[config.mk]
export PLATFORM = asap7
export DESIGN_NAME = controlador_banco
export DESIGN_NICKNAME = d
export VERILOG_FILES = /design/src/rtl/controlador_banco.sv
export SDC_FILE = /design/constraint.sdc
export NUM_CORES = 1
export LEC_CHECK = 0
export BUFFER_PORTS_ARGS = -buffer_cell BUFx2_ASAP7_75t_R
export CAP_MARGIN = 40
export CORE_ASPECT_RATIO = 1.1
export CORE_MARGIN = 1.2
export CORE_UTILIZATION = 53
export CORNER = TC
export DETAILED_ROUTE_END_ITERATION = 10
export GPL_TIMING_DRIVEN = 0
export PLACE_DENSITY = 0.79
export SLEW_MARGIN = 20
export SYNTH_ARGS = -nofsm -noshare
export SYNTH_HDL_FRONTEND = slang
export SYNTH_SLANG_ARGS = --single-unit
[constraint.sdc]
# times in ps, capacitances in fF
create_clock -name clock -period 350 [get_ports clock]
set_input_delay 35 -clock clock [delete_from_list [all_inputs] [get_ports clock]]
set_output_delay 35 -clock clock [all_outputs]
set_load 0.5 [all_outputs]
[src/rtl/controlador_banco.sv]
// Multicycle operand sequencer for the 8x16 register bank: accepts one instruction,
// reads its operands, computes a result and issues a single-cycle write-back.
module controlador_banco #(
    parameter int WIDTH = 16,
    parameter int ADDR  = 3
) (
    input  logic             clock,
    input  logic             reset,
    input  logic             instr_valid,
    output logic             instr_ready,
    input  logic [2:0]       opcode,
    input  logic [ADDR-1:0]  rd,
    input  logic [ADDR-1:0]  rs,
    input  logic [ADDR-1:0]  rt,
    input  logic [WIDTH-1:0] imm,
    output logic [ADDR-1:0]  Read1,
    output logic [ADDR-1:0]  Read2,
    input  logic [WIDTH-1:0] Data1,
    input  logic [WIDTH-1:0] Data2,
    output logic [ADDR-1:0]  WriteReg,
    output logic [WIDTH-1:0] WriteData,
    output logic             RegWrite,
    output logic             done,
    output logic [WIDTH-1:0] result
);

    typedef enum logic [1:0] {
        ST_IDLE  = 2'b00,
        ST_READ  = 2'b01,
        ST_EXEC  = 2'b10,
        ST_WRITE = 2'b11
    } state_t;

    localparam logic [2:0] OP_ADD = 3'b000;
    localparam logic [2:0] OP_SUB = 3'b001;
    localparam logic [2:0] OP_AND = 3'b010;
    localparam logic [2:0] OP_OR  = 3'b011;
    localparam logic [2:0] OP_XOR = 3'b100;
    localparam logic [2:0] OP_LDI = 3'b101;
    localparam logic [2:0] OP_MOV = 3'b110;
    localparam logic [2:0] OP_SLT = 3'b111;

    state_t           r_state;
    state_t           w_next_state;
    logic [2:0]       r_opcode;
    logic [ADDR-1:0]  r_rd;
    logic [ADDR-1:0]  r_rs;
    logic [ADDR-1:0]  r_rt;
    logic [WIDTH-1:0] r_imm;
    logic [WIDTH-1:0] r_op_a;
    logic [WIDTH-1:0] r_op_b;
    logic [WIDTH-1:0] r_result;
    logic             r_ready;
    logic             r_regwrite;
    logic             r_done;
    logic [WIDTH-1:0] w_alu;
    logic             w_accept;

    assign w_accept = (r_state == ST_IDLE) && instr_valid;

    // Next-state decode
    always_comb begin
        w_next_state = r_state;
        case (r_state)
            ST_IDLE: begin
                if (instr_valid) begin
                    if (opcode == OP_LDI) begin
                        w_next_state = ST_EXEC;
                    end else begin
                        w_next_state = ST_READ;
                    end
                end else begin
                    w_next_state = ST_IDLE;
                end
            end
            ST_READ:  w_next_state = ST_EXEC;
            ST_EXEC:  w_next_state = ST_WRITE;
            ST_WRITE: w_next_state = ST_IDLE;
            default:  w_next_state = ST_IDLE;
        endcase
    end

    // Result datapath; arithmetic wraps modulo 2^WIDTH
    always_comb begin
        w_alu = {WIDTH{1'b0}};
        case (r_opcode)
            OP_ADD: w_alu = r_op_a + r_op_b;
            OP_SUB: w_alu = r_op_a - r_op_b;
            OP_AND: w_alu = r_op_a & r_op_b;
            OP_OR:  w_alu = r_op_a | r_op_b;
            OP_XOR: w_alu = r_op_a ^ r_op_b;
            OP_LDI: w_alu = r_imm;
            OP_MOV: w_alu = r_op_a;
            OP_SLT: begin
                if ($signed(r_op_a) < $signed(r_op_b)) begin
                    w_alu = {{(WIDTH-1){1'b0}}, 1'b1};
                end else begin
                    w_alu = {WIDTH{1'b0}};
                end
            end
            default: w_alu = {WIDTH{1'b0}};
        endcase
    end

    // State register and handshake/write-enable flags registered from the next state
    always_ff @(posedge clock or posedge reset) begin
        if (reset) begin
            r_state    <= ST_IDLE;
            r_ready    <= 1'b1;
            r_regwrite <= 1'b0;
            r_done     <= 1'b0;
        end else begin
            r_state    <= w_next_state;
            r_ready    <= (w_next_state == ST_IDLE);
            r_regwrite <= (w_next_state == ST_WRITE);
            r_done     <= (w_next_state == ST_WRITE);
        end
    end

    // Instruction fields are sampled only at the accepting edge
    always_ff @(posedge clock or posedge reset) begin
        if (reset) begin
            r_opcode <= 3'b000;
            r_rd     <= {ADDR{1'b0}};
            r_rs     <= {ADDR{1'b0}};
            r_rt     <= {ADDR{1'b0}};
            r_imm    <= {WIDTH{1'b0}};
        end else if (w_accept) begin
            r_opcode <= opcode;
            r_rd     <= rd;
            r_rs     <= rs;
            r_rt     <= rt;
            r_imm    <= imm;
        end
    end

    // Operand capture at the end of READ, result capture at the end of EXEC
    always_ff @(posedge clock or posedge reset) begin
        if (reset) begin
            r_op_a   <= {WIDTH{1'b0}};
            r_op_b   <= {WIDTH{1'b0}};
            r_result <= {WIDTH{1'b0}};
        end else begin
            if (r_state == ST_READ) begin
                r_op_a <= Data1;
                r_op_b <= Data2;
            end
            if (r_state == ST_EXEC) begin
                r_result <= w_alu;
            end
        end
    end

    assign instr_ready = r_ready;
    assign Read1       = r_rs;
    assign Read2       = r_rt;
    assign WriteReg    = r_rd;
    assign WriteData   = r_result;
    assign RegWrite    = r_regwrite;
    assign done        = r_done;
    assign result      = r_result;

endmodule

==> results.sh, run 1 <==
export IMPL_p_leak_nw=90.4
export IMPL_place_gp_congestion=0.645
export IMPL_utilization=0.703
export IMPL_placed_cells=1018
export IMPL_m4_wirelength_um=296
export IMPL_critPathMaxFanout=3
export IMPL_coreArea_um2=175
export IMPL_cp_end_kind="flip-flop"
export IMPL_ios=107
export IMPL_drt_m2_wl_um=802
export IMPL_finalHoldViolCount=0
export IMPL_r2r_end="WriteData[14]$_DFFE_PP0P_"
export IMPL_place_area_um2=110
export IMPL_required_ps=401
export IMPL_r2r_slack_ps=-16
export IMPL_hpwl_um=1890
export IMPL_cts_max_path_buffers=2
export IMPL_nets=1130
export IMPL_rr_startpoint="r_op_a[0]$_DFFE_PP0P_"
export IMPL_drive_above_1_share=0.557
export IMPL_reg2regPathDepth=10
export IMPL_power_total_w=0.00310
export IMPL_power_density_nw_per_um2=25200
export IMPL_violations="negative setup slack"
export IMPL_arrival_ps=416
export IMPL_syn_area_um2=94.8
export IMPL_clock_sinks=80
export IMPL_numCtsBuffers=9
export IMPL_ant_nets=0
export IMPL_wl_m3_um=1360
export IMPL_holdPathEnd="r_op_a[9]$_DFFE_PP0P_"
export IMPL_slew_viol_final=0
export IMPL_port_buffers=106
export IMPL_clock_fmax_ghz=2.73
export IMPL_start_util=0.542
export IMPL_synth_seq_cells=80
export IMPL_grt_overflow=0
export IMPL_drv_cap=0
export IMPL_grt_pass1_vias=7453
export IMPL_setup_ws_ps=-15.7
export IMPL_hold_start="Data1[9]"
export IMPL_clk_pin_slew_worst_paths_ps=28
export IMPL_layout_worst_path_cycle_share=1.04
export IMPL_skew_ps=6.09
export IMPL_min_period_ps=366
export IMPL_diodes=0
export IMPL_die_w_um=15.1
export IMPL_hold_ws_ps=2.52
export IMPL_run_status="finished with violations"
export IMPL_rows=51
export IMPL_rsz0062_at_grt="true"
export IMPL_relSlewSlack=0.741
export IMPL_yosysWarnings=1
export IMPL_final_cells=1172
export IMPL_fillers=888
export IMPL_vias_per_cell=7.17
export IMPL_multiInputGateArea_um2=56.1
export IMPL_grt_usage=0.121
export IMPL_cts_root_buf="BUFx4"
export IMPL_drc_errors=0
export IMPL_design_area_um2=123
export IMPL_async_flop_share=1.00
export IMPL_synthToLayoutAreaGrowth_pct=29.6
export IMPL_drt_total_wl_um=2550
export IMPL_synth_ff_type="DFFASRHQNx1"
export IMPL_syn_mean_instance_area_um2=0.130
export IMPL_grt_pass1_wl_um=3800
export IMPL_grt_start_max_net_pins=36
export IMPL_die_area_um2=249
export IMPL_wl_per_cell_um=2.17
export IMPL_ys_seq_area_frac=0.320
export IMPL_vdd_ir_drop_max_uv=7730
export IMPL_worst_setup_path_start_kind="flip-flop"
export IMPL_seq_area_um2=30.3
export IMPL_chipHeight_um=16.4
export IMPL_worstSkewPairLatency_ps=70
export IMPL_dr_pass1_iters=4
export IMPL_hold_class="in2reg"
export IMPL_drt_initial_drc_count=195
export IMPL_tightest_slew_ps=82.9
export IMPL_synth_cell_types=41
export IMPL_htree_levels=3
export IMPL_setup_viol=3
export IMPL_via_count=8401
export IMPL_tritoncts="built"
export IMPL_hold_path_depth=3
export IMPL_crit_type="reg2reg"
export IMPL_syn_inst=729
## cell usage after synthesis, types with 15 or more instances
master / n / area share
OR3x1: 20 / 0.018
DFFASRHQNx1: 80 / 0.32
INVx1: 74 / 0.034
MAJx2: 15 / 0.021
BUFx2: 60 / 0.046
AND2x2: 34 / 0.031
OA211x2: 31 / 0.038
OR2x2: 23 / 0.021
OA21x2: 96 / 0.10
AO21x1: 56 / 0.052
OA22x2: 19 / 0.029
NAND2x1: 71 / 0.066
## flip-flops by register name, summed over array words and instances, names as in the netlist
signal / count
Read1: 3
Read2: 3
WriteData: 16
WriteReg: 3
done: 1
instr_ready: 1
r_imm: 16
r_op_a: 16
r_op_b: 16
r_opcode: 3
r_state: 2
## worst max-delay path: stages (launching register included)
cell and delay (ps):
DFFASRHQNx1 65, BUFx3 27, NOR2x2 13, FAx1 25
MAJx2 35, MAJx2 32, OA221x2 38, OA21x2 31
OR4x1 41, NAND2x1 14, OA31x2 26
## logic make-up after synthesis
logic type                 share of synthesized area
AOI/OAI and AO/OA                              0.346
xor gates and xnor gates                      0.0397
adders and majority gates                     0.0251
buffers and inverters                         0.0892
DFF                                            0.320
other                                       0.000462
and+or+nand+nor                                0.180
## through the flow
| stage | setup WS, ps | setup TNS, ps |
|---|---|---|
| 6_report | -15.7 | -28.7 |
| 5_1_grt | -23.5 | -53.9 |
| 4_1_cts | -16.5 | -51.3 |
| 3_5_place_dp | -49.0 | -192 |
| 3_3_place_gp | -80.6 | -264 |
| 2_1_floorplan | -26.5 | -56.4 |
## routing by layer
metal,part of all wire,track usage,up-vias
M1,-,-,3118
M2,0.31,0.249,4509
M3,0.54,0.273,667
M4,0.12,0.0326,103
M5,0.032,0.0319,2
M6,0,0,2
M7,0.0012,0,-
## timing repair
action,4_1_cts,5_1_grt
endpoints found under the setup margin,9,11
hold buffers,63,38
pin swaps,11,15
setup buffers,18,20
cloned,0,0
resized for setup,10,6
hold endpoints to repair,72,38
## placed cells by master (no fill, tap or decap), types with 15 or more instances in the layout
master | synthesis | layout
NAND2x1 | 71 | 70
BUFx2 | 60 | 264
MAJx2 | 15 | 15
TIEHIx1 | 1 | 80
AO21x1 | 56 | 56
OA22x2 | 19 | 19
OR3x1 | 20 | 20
DFFASRHQNx1 | 80 | 80
OA211x2 | 31 | 31
OR2x2 | 23 | 23
OA21x2 | 96 | 96
INVx1 | 74 | 68
AND2x2 | 34 | 33
BUFx3 | 5 | 42
## area by class of cell
type	instances	share of cell area
Multi-Input combinational cell	506	0.457
Sequential cell	80	0.247
Timing Repair Buffer	247	0.156
Buffer	67	0.0429
Tie cell	80	0.0285
Inverter	74	0.0274
Tap cell	102	0.0242
Clock buffer	10	0.00890
Clock inverter	6	0.00843
## worst max-delay path by stage
stage,startpoint,end,slack [ps],cells past startpoint
after floorplan,r_op_a[1]$_DFFE_PP0P_,WriteData[14]$_DFFE_PP0P_,-27,9
after global placement,reset,instr_ready$_DFF_PP1_,-81,2
after detailed placement,r_op_a[1]$_DFFE_PP0P_,WriteData[14]$_DFFE_PP0P_,-49,9
after CTS,r_op_b[0]$_DFFE_PP0P_,WriteData[14]$_DFFE_PP0P_,-17,10
after global routing,r_op_b[0]$_DFFE_PP0P_,WriteData[14]$_DFFE_PP0P_,-24,10
final,r_op_a[0]$_DFFE_PP0P_,WriteData[14]$_DFFE_PP0P_,-16,10
## power by group
part	switching [W]	internal (W)	total, W
combinational	0.00113	0.00120	0.00233
clock	0.000110	0.0000668	0.000177
sequential	0.000107	0.000484	0.000591
No activity file was read; power rests on OpenSTA's default activity.
==> run 2, diff against run 1 <==
--- a/config.mk
+++ b/config.mk
@@ -8,7 +8,6 @@
 export BUFFER_PORTS_ARGS = -buffer_cell BUFx2_ASAP7_75t_R
 export CAP_MARGIN = 40
 export CORE_ASPECT_RATIO = 1.1
-export CORE_MARGIN = 1.2
 export CORE_UTILIZATION = 53
 export CORNER = TC
 export DETAILED_ROUTE_END_ITERATION = 10
==> run 2 against run 1 <==
  * The flow still finishes with violations (negative setup slack)
  * Core utilization grew 0.30 points
  * Final area grew 0.43%
  * Largest cell class unchanged
  * Critical path depth is the same
  * Final cell count grew 1.0%
==> results.sh, run 2 (synthesized netlist as in run 1, its figures left out) <==
export IMPL_slew_viol_final=0
export IMPL_finalHoldViolCount=0
export IMPL_r2r_slack_ps=-21
export IMPL_critPathMaxFanout=4
export IMPL_wl_per_cell_um=2.13
export IMPL_dr_pass1_iters=4
export IMPL_cp_end_kind="flip-flop"
export IMPL_relSlewSlack=0.744
export IMPL_violations="negative setup slack"
export IMPL_die_w_um=14.7
export IMPL_skew_ps=4.34
export IMPL_p_leak_nw=91.2
export IMPL_path_delay_family="compound AO/OA/AOI/OAI gates"
export IMPL_hold_class="in2reg"
export IMPL_start_util=0.542
export IMPL_ios=107
export IMPL_tightest_slew_ps=81.9
export IMPL_design_area_um2=123
export IMPL_vias_per_cell=7.05
export IMPL_grt_start_max_net_pins=38
export IMPL_chipHeight_um=16.0
export IMPL_cp_common_cell="MAJx2"
export IMPL_diodes=0
export IMPL_place_area_um2=110
export IMPL_hpwl_um=1860
export IMPL_numCtsBuffers=9
export IMPL_place_gp_congestion=0.627
export IMPL_mostFrequentLayoutCells="BUFx2, OA21x2, DFFASRHQNx1, TIEHIx1, NAND2x1"
export IMPL_drv_cap=0
export IMPL_ant_nets=0
export IMPL_clock_sinks=80
export IMPL_coreArea_um2=175
export IMPL_via_count=8352
export IMPL_slowest_stage="DFFASRHQNx1"
export IMPL_setup_ws_ps=-21.4
export IMPL_drc_errors=0
export IMPL_nets=1142
export IMPL_run_status="finished with violations"
export IMPL_cts_root_buf="BUFx4"
export IMPL_drive_above_1_share=0.561
export IMPL_required_ps=401
export IMPL_clk_pin_slew_worst_paths_ps=28
export IMPL_drt_initial_drc_count=141
export IMPL_crit_chain="BUFx3, NOR2x2, FAx1, MAJx2, MAJx2, OA221x2, OA21x2, OR4x1, NAND2x1, OA31x2"
export IMPL_grt_usage=0.124
export IMPL_setup_viol=3
export IMPL_drt_total_wl_um=2520
export IMPL_cts_max_path_buffers=2
export IMPL_crit_buf_inv=1
export IMPL_htree_levels=3
export IMPL_slowest_delay_ps=65
export IMPL_layout_worst_path_cycle_share=1.06
export IMPL_crit_type="reg2reg"
export IMPL_arrival_ps=422
export IMPL_worst_setup_path_start_kind="flip-flop"
export IMPL_clock_fmax_ghz=2.69
export IMPL_setup_tns_ps=-34.4
export IMPL_power_density_nw_per_um2=25100
export IMPL_port_buffers=106
export IMPL_grt_pass1_vias=7319
export IMPL_die_area_um2=236
export IMPL_worstSkewPairLatency_ps=68
export IMPL_tritoncts="built"
export IMPL_rsz0062_at_grt="true"
export IMPL_grt_overflow=0
export IMPL_grt_pass1_wl_um=3690
export IMPL_rows=51
export IMPL_vdd_ir_drop_max_uv=7140
export IMPL_layout_commonest_cell="BUFx2"
export IMPL_synthToLayoutAreaGrowth_pct=30.2
export IMPL_min_period_ps=371
==> run 2: changes by cell type in the layout (fill, tap and decap cells not counted), sizes merged <==
cell,before,now
BUF,324,336
CKINVDC,2,1
INV,78,79
==> run 2: final timing paths <==
check	startpoint	to	cells after the start
min in group asynchronous	reset	r_opcode[0]$_DFFE_PP0P_	5
setup / recovery	r_op_a[0]$_DFFE_PP0P_	WriteData[14]$_DFFE_PP0P_	10
setup reg to reg	r_op_a[0]$_DFFE_PP0P_	WriteData[14]$_DFFE_PP0P_	10
hold reg to reg	WriteData[9]$_DFFE_PP0P_	WriteData[9]$_DFFE_PP0P_	1
hold / removal	Data2[12]	r_op_b[12]$_DFFE_PP0P_	3
max in group asynchronous	reset	r_op_a[13]$_DFFE_PP0P_	6
==> run 2: timing repair <==
item | CTS | global route
endpoints found under the hold margin | 73 | 44
setup buffers | 18 | 23
pin swaps | 8 | 12
endpoints found under the setup margin | 9 | 11
resized for setup | 5 | 6
hold buffers | 65 | 44
==> run 2: layout make-up <==
cell class	count	area, um^2
Multi-Input combinational cell	506	56.0
Fill cell	912	51.4
Sequential cell	80	30.3
Timing Repair Buffer	258	19.9
Buffer	68	5.37
Tie cell	80	3.50
Inverter	74	3.34
Tap cell	102	2.97
Clock buffer	10	1.09
Clock inverter	6	0.846
==> run 2: routing by layer <==
layer	up-vias	GRT usage	routed length (um)
M3	603	0.268	1340
M5	2	0.0389	99
M4	90	0.0297	290
M2	4515	0.265	785
M6	0	0	1
M1	3142	-	-
M7	-	0	0
==> run 2: where the power goes <==
group	switching [W]	internal (W)
logic	0.00113	0.00120
registers	0.000103	0.000484
clock network	0.000110	0.0000673
==> run 2: per-stage QoR <==
stage          total power [W]  std cells  hold WS (ps)  setup WS, ps  utilization
2_1_floorplan          0.00239        808          45.7         -26.5            -
3_3_place_gp           0.00271       1016          56.9         -78.5        0.623
3_5_place_dp           0.00272       1018          44.7         -48.9        0.627
4_1_cts                0.00297       1117         0.856         -21.2        0.675
5_1_grt                0.00319       1184        -0.141         -25.7        0.706
6_report               0.00310       1184          3.77         -21.4        0.706
==> run 2: tightest hold or removal path, delay by kind of cell <==
kind            cells  cell delay, ps
compound gates      1              22
buf+inv             2              32
==> run 3, diff against run 2 <==
--- a/config.mk
+++ b/config.mk
@@ -13,6 +13,7 @@
 export DETAILED_ROUTE_END_ITERATION = 10
 export GPL_TIMING_DRIVEN = 0
 export PLACE_DENSITY = 0.79
+export RECOVER_POWER = 25
 export SLEW_MARGIN = 20
 export SYNTH_ARGS = -nofsm -noshare
 export SYNTH_HDL_FRONTEND = slang
==> run 3 against run 2 <==
  * The flow still finishes with violations (negative setup slack)
  * Clock power about the same
  * Worst setup slack got worse by 0.12 ps
  * Non-clock buffer count unchanged
  * Highest routed layer unchanged
  * Total power about the same
==> results.sh, run 3 (synthesized netlist as in run 1, its figures left out) <==
export IMPL_run_status="finished with violations"
export IMPL_violations="negative setup slack"
export IMPL_htree_levels=3
export IMPL_place_area_um2=110
export IMPL_drv_cap=0
export IMPL_drt_total_wl_um=2530
export IMPL_layout_commonest_cell="BUFx2"
export IMPL_clk_pin_slew_worst_paths_ps=28
export IMPL_slowest_stage="DFFASRHQNx1"
export IMPL_tritoncts="built"
export IMPL_clock_sinks=80
export IMPL_drive_above_1_share=0.560
export IMPL_worst_setup_path_start_kind="flip-flop"
export IMPL_switching_share=0.434
export IMPL_slew_viol_final=0
export IMPL_cp_common_cell="MAJx2"
export IMPL_coreArea_um2=175
export IMPL_path_delay_family="compound AO/OA/AOI/OAI gates"
export IMPL_grt_pass1_vias=7319
export IMPL_crit_type="reg2reg"
export IMPL_skew_ps=4.31
export IMPL_grt_start_max_net_pins=38
export IMPL_hold_class="in2reg"
export IMPL_chipHeight_um=16.0
export IMPL_cp_end_kind="flip-flop"
export IMPL_post_place_ws_ps=-48.9
export IMPL_die_area_um2=236
export IMPL_ant_nets=0
export IMPL_rsz0062_at_grt="true"
export IMPL_power_density_nw_per_um2=25200
export IMPL_port_buffers=106
export IMPL_critPathMaxFanout=4
export IMPL_final_cells=1184
export IMPL_layout_worst_path_cycle_share=1.06
export IMPL_combPwrFrac=0.753
export IMPL_wl_per_cell_um=2.13
export IMPL_drc_errors=0
export IMPL_grt_usage=0.124
export IMPL_synthToLayoutAreaGrowth_pct=29.6
export IMPL_required_ps=401
export IMPL_ios=107
export IMPL_via_count=8420
export IMPL_arrival_ps=423
export IMPL_p_sw_w=0.00134
export IMPL_seq_power_share=0.190
export IMPL_grt_overflow=0
export IMPL_tightest_slew_ps=175
export IMPL_crit_chain="BUFx3, NOR2x2, FAx1, MAJx2, MAJx2, OA221x2, OA21x2, OR4x1, NAND2x1, OA31x2"
export IMPL_cts_root_buf="BUFx4"
export IMPL_min_period_ps=371
export IMPL_drt_initial_drc_count=126
export IMPL_vdd_ir_drop_max_uv=7150
export IMPL_relSlewSlack=0.453
export IMPL_dr_pass1_iters=4
export IMPL_place_gp_congestion=0.627
export IMPL_p_leak_nw=90.3
export IMPL_worstSkewPairLatency_ps=68
export IMPL_vias_per_cell=7.11
export IMPL_cts_max_path_buffers=2
export IMPL_p_int_w=0.00175
export IMPL_crit_buf_inv=1
export IMPL_hpwl_um=1860
export IMPL_grt_pass1_wl_um=3690
export IMPL_setup_viol=3
export IMPL_numCtsBuffers=9
export IMPL_slowest_delay_ps=65
export IMPL_hold_ws_ps=3.22
export IMPL_nets=1142
export IMPL_setup_ws_ps=-21.5
export IMPL_mostFrequentLayoutCells="BUFx2, OA21x2, DFFASRHQNx1, TIEHIx1, NAND2x1"
export IMPL_diodes=0
export IMPL_design_area_um2=123
export IMPL_rows=51
export IMPL_die_w_um=14.7
export IMPL_utilization=0.703
export IMPL_start_util=0.542
export IMPL_placed_cells=1018
export IMPL_pwr_share_clk=0.058
export IMPL_clock_fmax_ghz=2.69
export IMPL_finalHoldViolCount=0
-- run 3: cell count changes in the layout (fill, tap and decap cells not counted) --
| cell | change |
|---|---|
| BUFx16f | -2 |
| BUFx2 | +2 |
| INVx3 | -1 |
| INVx1 | +1 |
-- run 3: final cells by class --
class,instances,area [um^2]
inverters,74,3.31
fillers,917,51.9
plain buffers,68,5.37
repair buffers,258,19.4
tie cells,80,3.50
clock inverters,6,0.846
flip-flops and latches,80,30.3
well taps,102,2.97
multi-input cells,506,56.0
clock buffers,10,1.09
-- run 3: repair_timing --
action,4_1_cts,5_1_grt
endpoints found under the hold margin,73,44
pin swaps,8,12
setup buffers,18,23
endpoints found under the setup margin,9,11
resized for setup,5,6
hold buffers,65,44
gates cloned,0,0
-- run 3: final timing paths --
path	depth (start not counted)	to	slack (ps)	startpoint
setup reg to reg	10	WriteData[14]$_DFFE_PP0P_	-21	r_op_a[0]$_DFFE_PP0P_
max in group asynchronous	6	instr_ready$_DFF_PP1_	190	reset
hold / removal	3	r_op_b[12]$_DFFE_PP0P_	3	Data2[12]
hold reg to reg	1	WriteData[9]$_DFFE_PP0P_	56	WriteData[9]$_DFFE_PP0P_
setup / recovery	10	WriteData[14]$_DFFE_PP0P_	-21	r_op_a[0]$_DFFE_PP0P_
min in group asynchronous	5	r_opcode[0]$_DFFE_PP0P_	22	reset
-- run 3: metal layers --
metal | share of wire | GRT usage | up-vias | routed length, um
M6 | 0.00079 | 0 | 0 | 2
M3 | 0.53 | 0.268 | 649 | 1350
M1 | - | - | 3144 | -
M7 | 0 | 0 | - | 0
M4 | 0.12 | 0.0297 | 94 | 298
M2 | 0.31 | 0.265 | 4530 | 775
M5 | 0.040 | 0.0389 | 3 | 101
-- run 3: per-stage QoR --
step / setup TNS [ps] / total power, W
4_1_cts: -31.8 / 0.00297
3_5_place_dp: -190 / 0.00272
3_3_place_gp: -266 / 0.00271
6_report: -34.3 / 0.00309
5_1_grt: -52.2 / 0.00319
2_1_floorplan: -56.4 / 0.00239
-- run 3: power groups by stage --
stage                     sequential [W]  clock (W)  combinational (W)
final                           0.000587   0.000178            0.00233
after floorplan                 0.000594          0            0.00180
after detailed placement        0.000616          0            0.00210
after CTS                       0.000594   0.000179            0.00219
after global routing            0.000594   0.000186            0.00241
after global placement          0.000617          0            0.00209
-- run 3: worst min-delay path, cell delays in order --
cell and delay (ps):
BUFx2 15, BUFx2 17, OA21x2 22
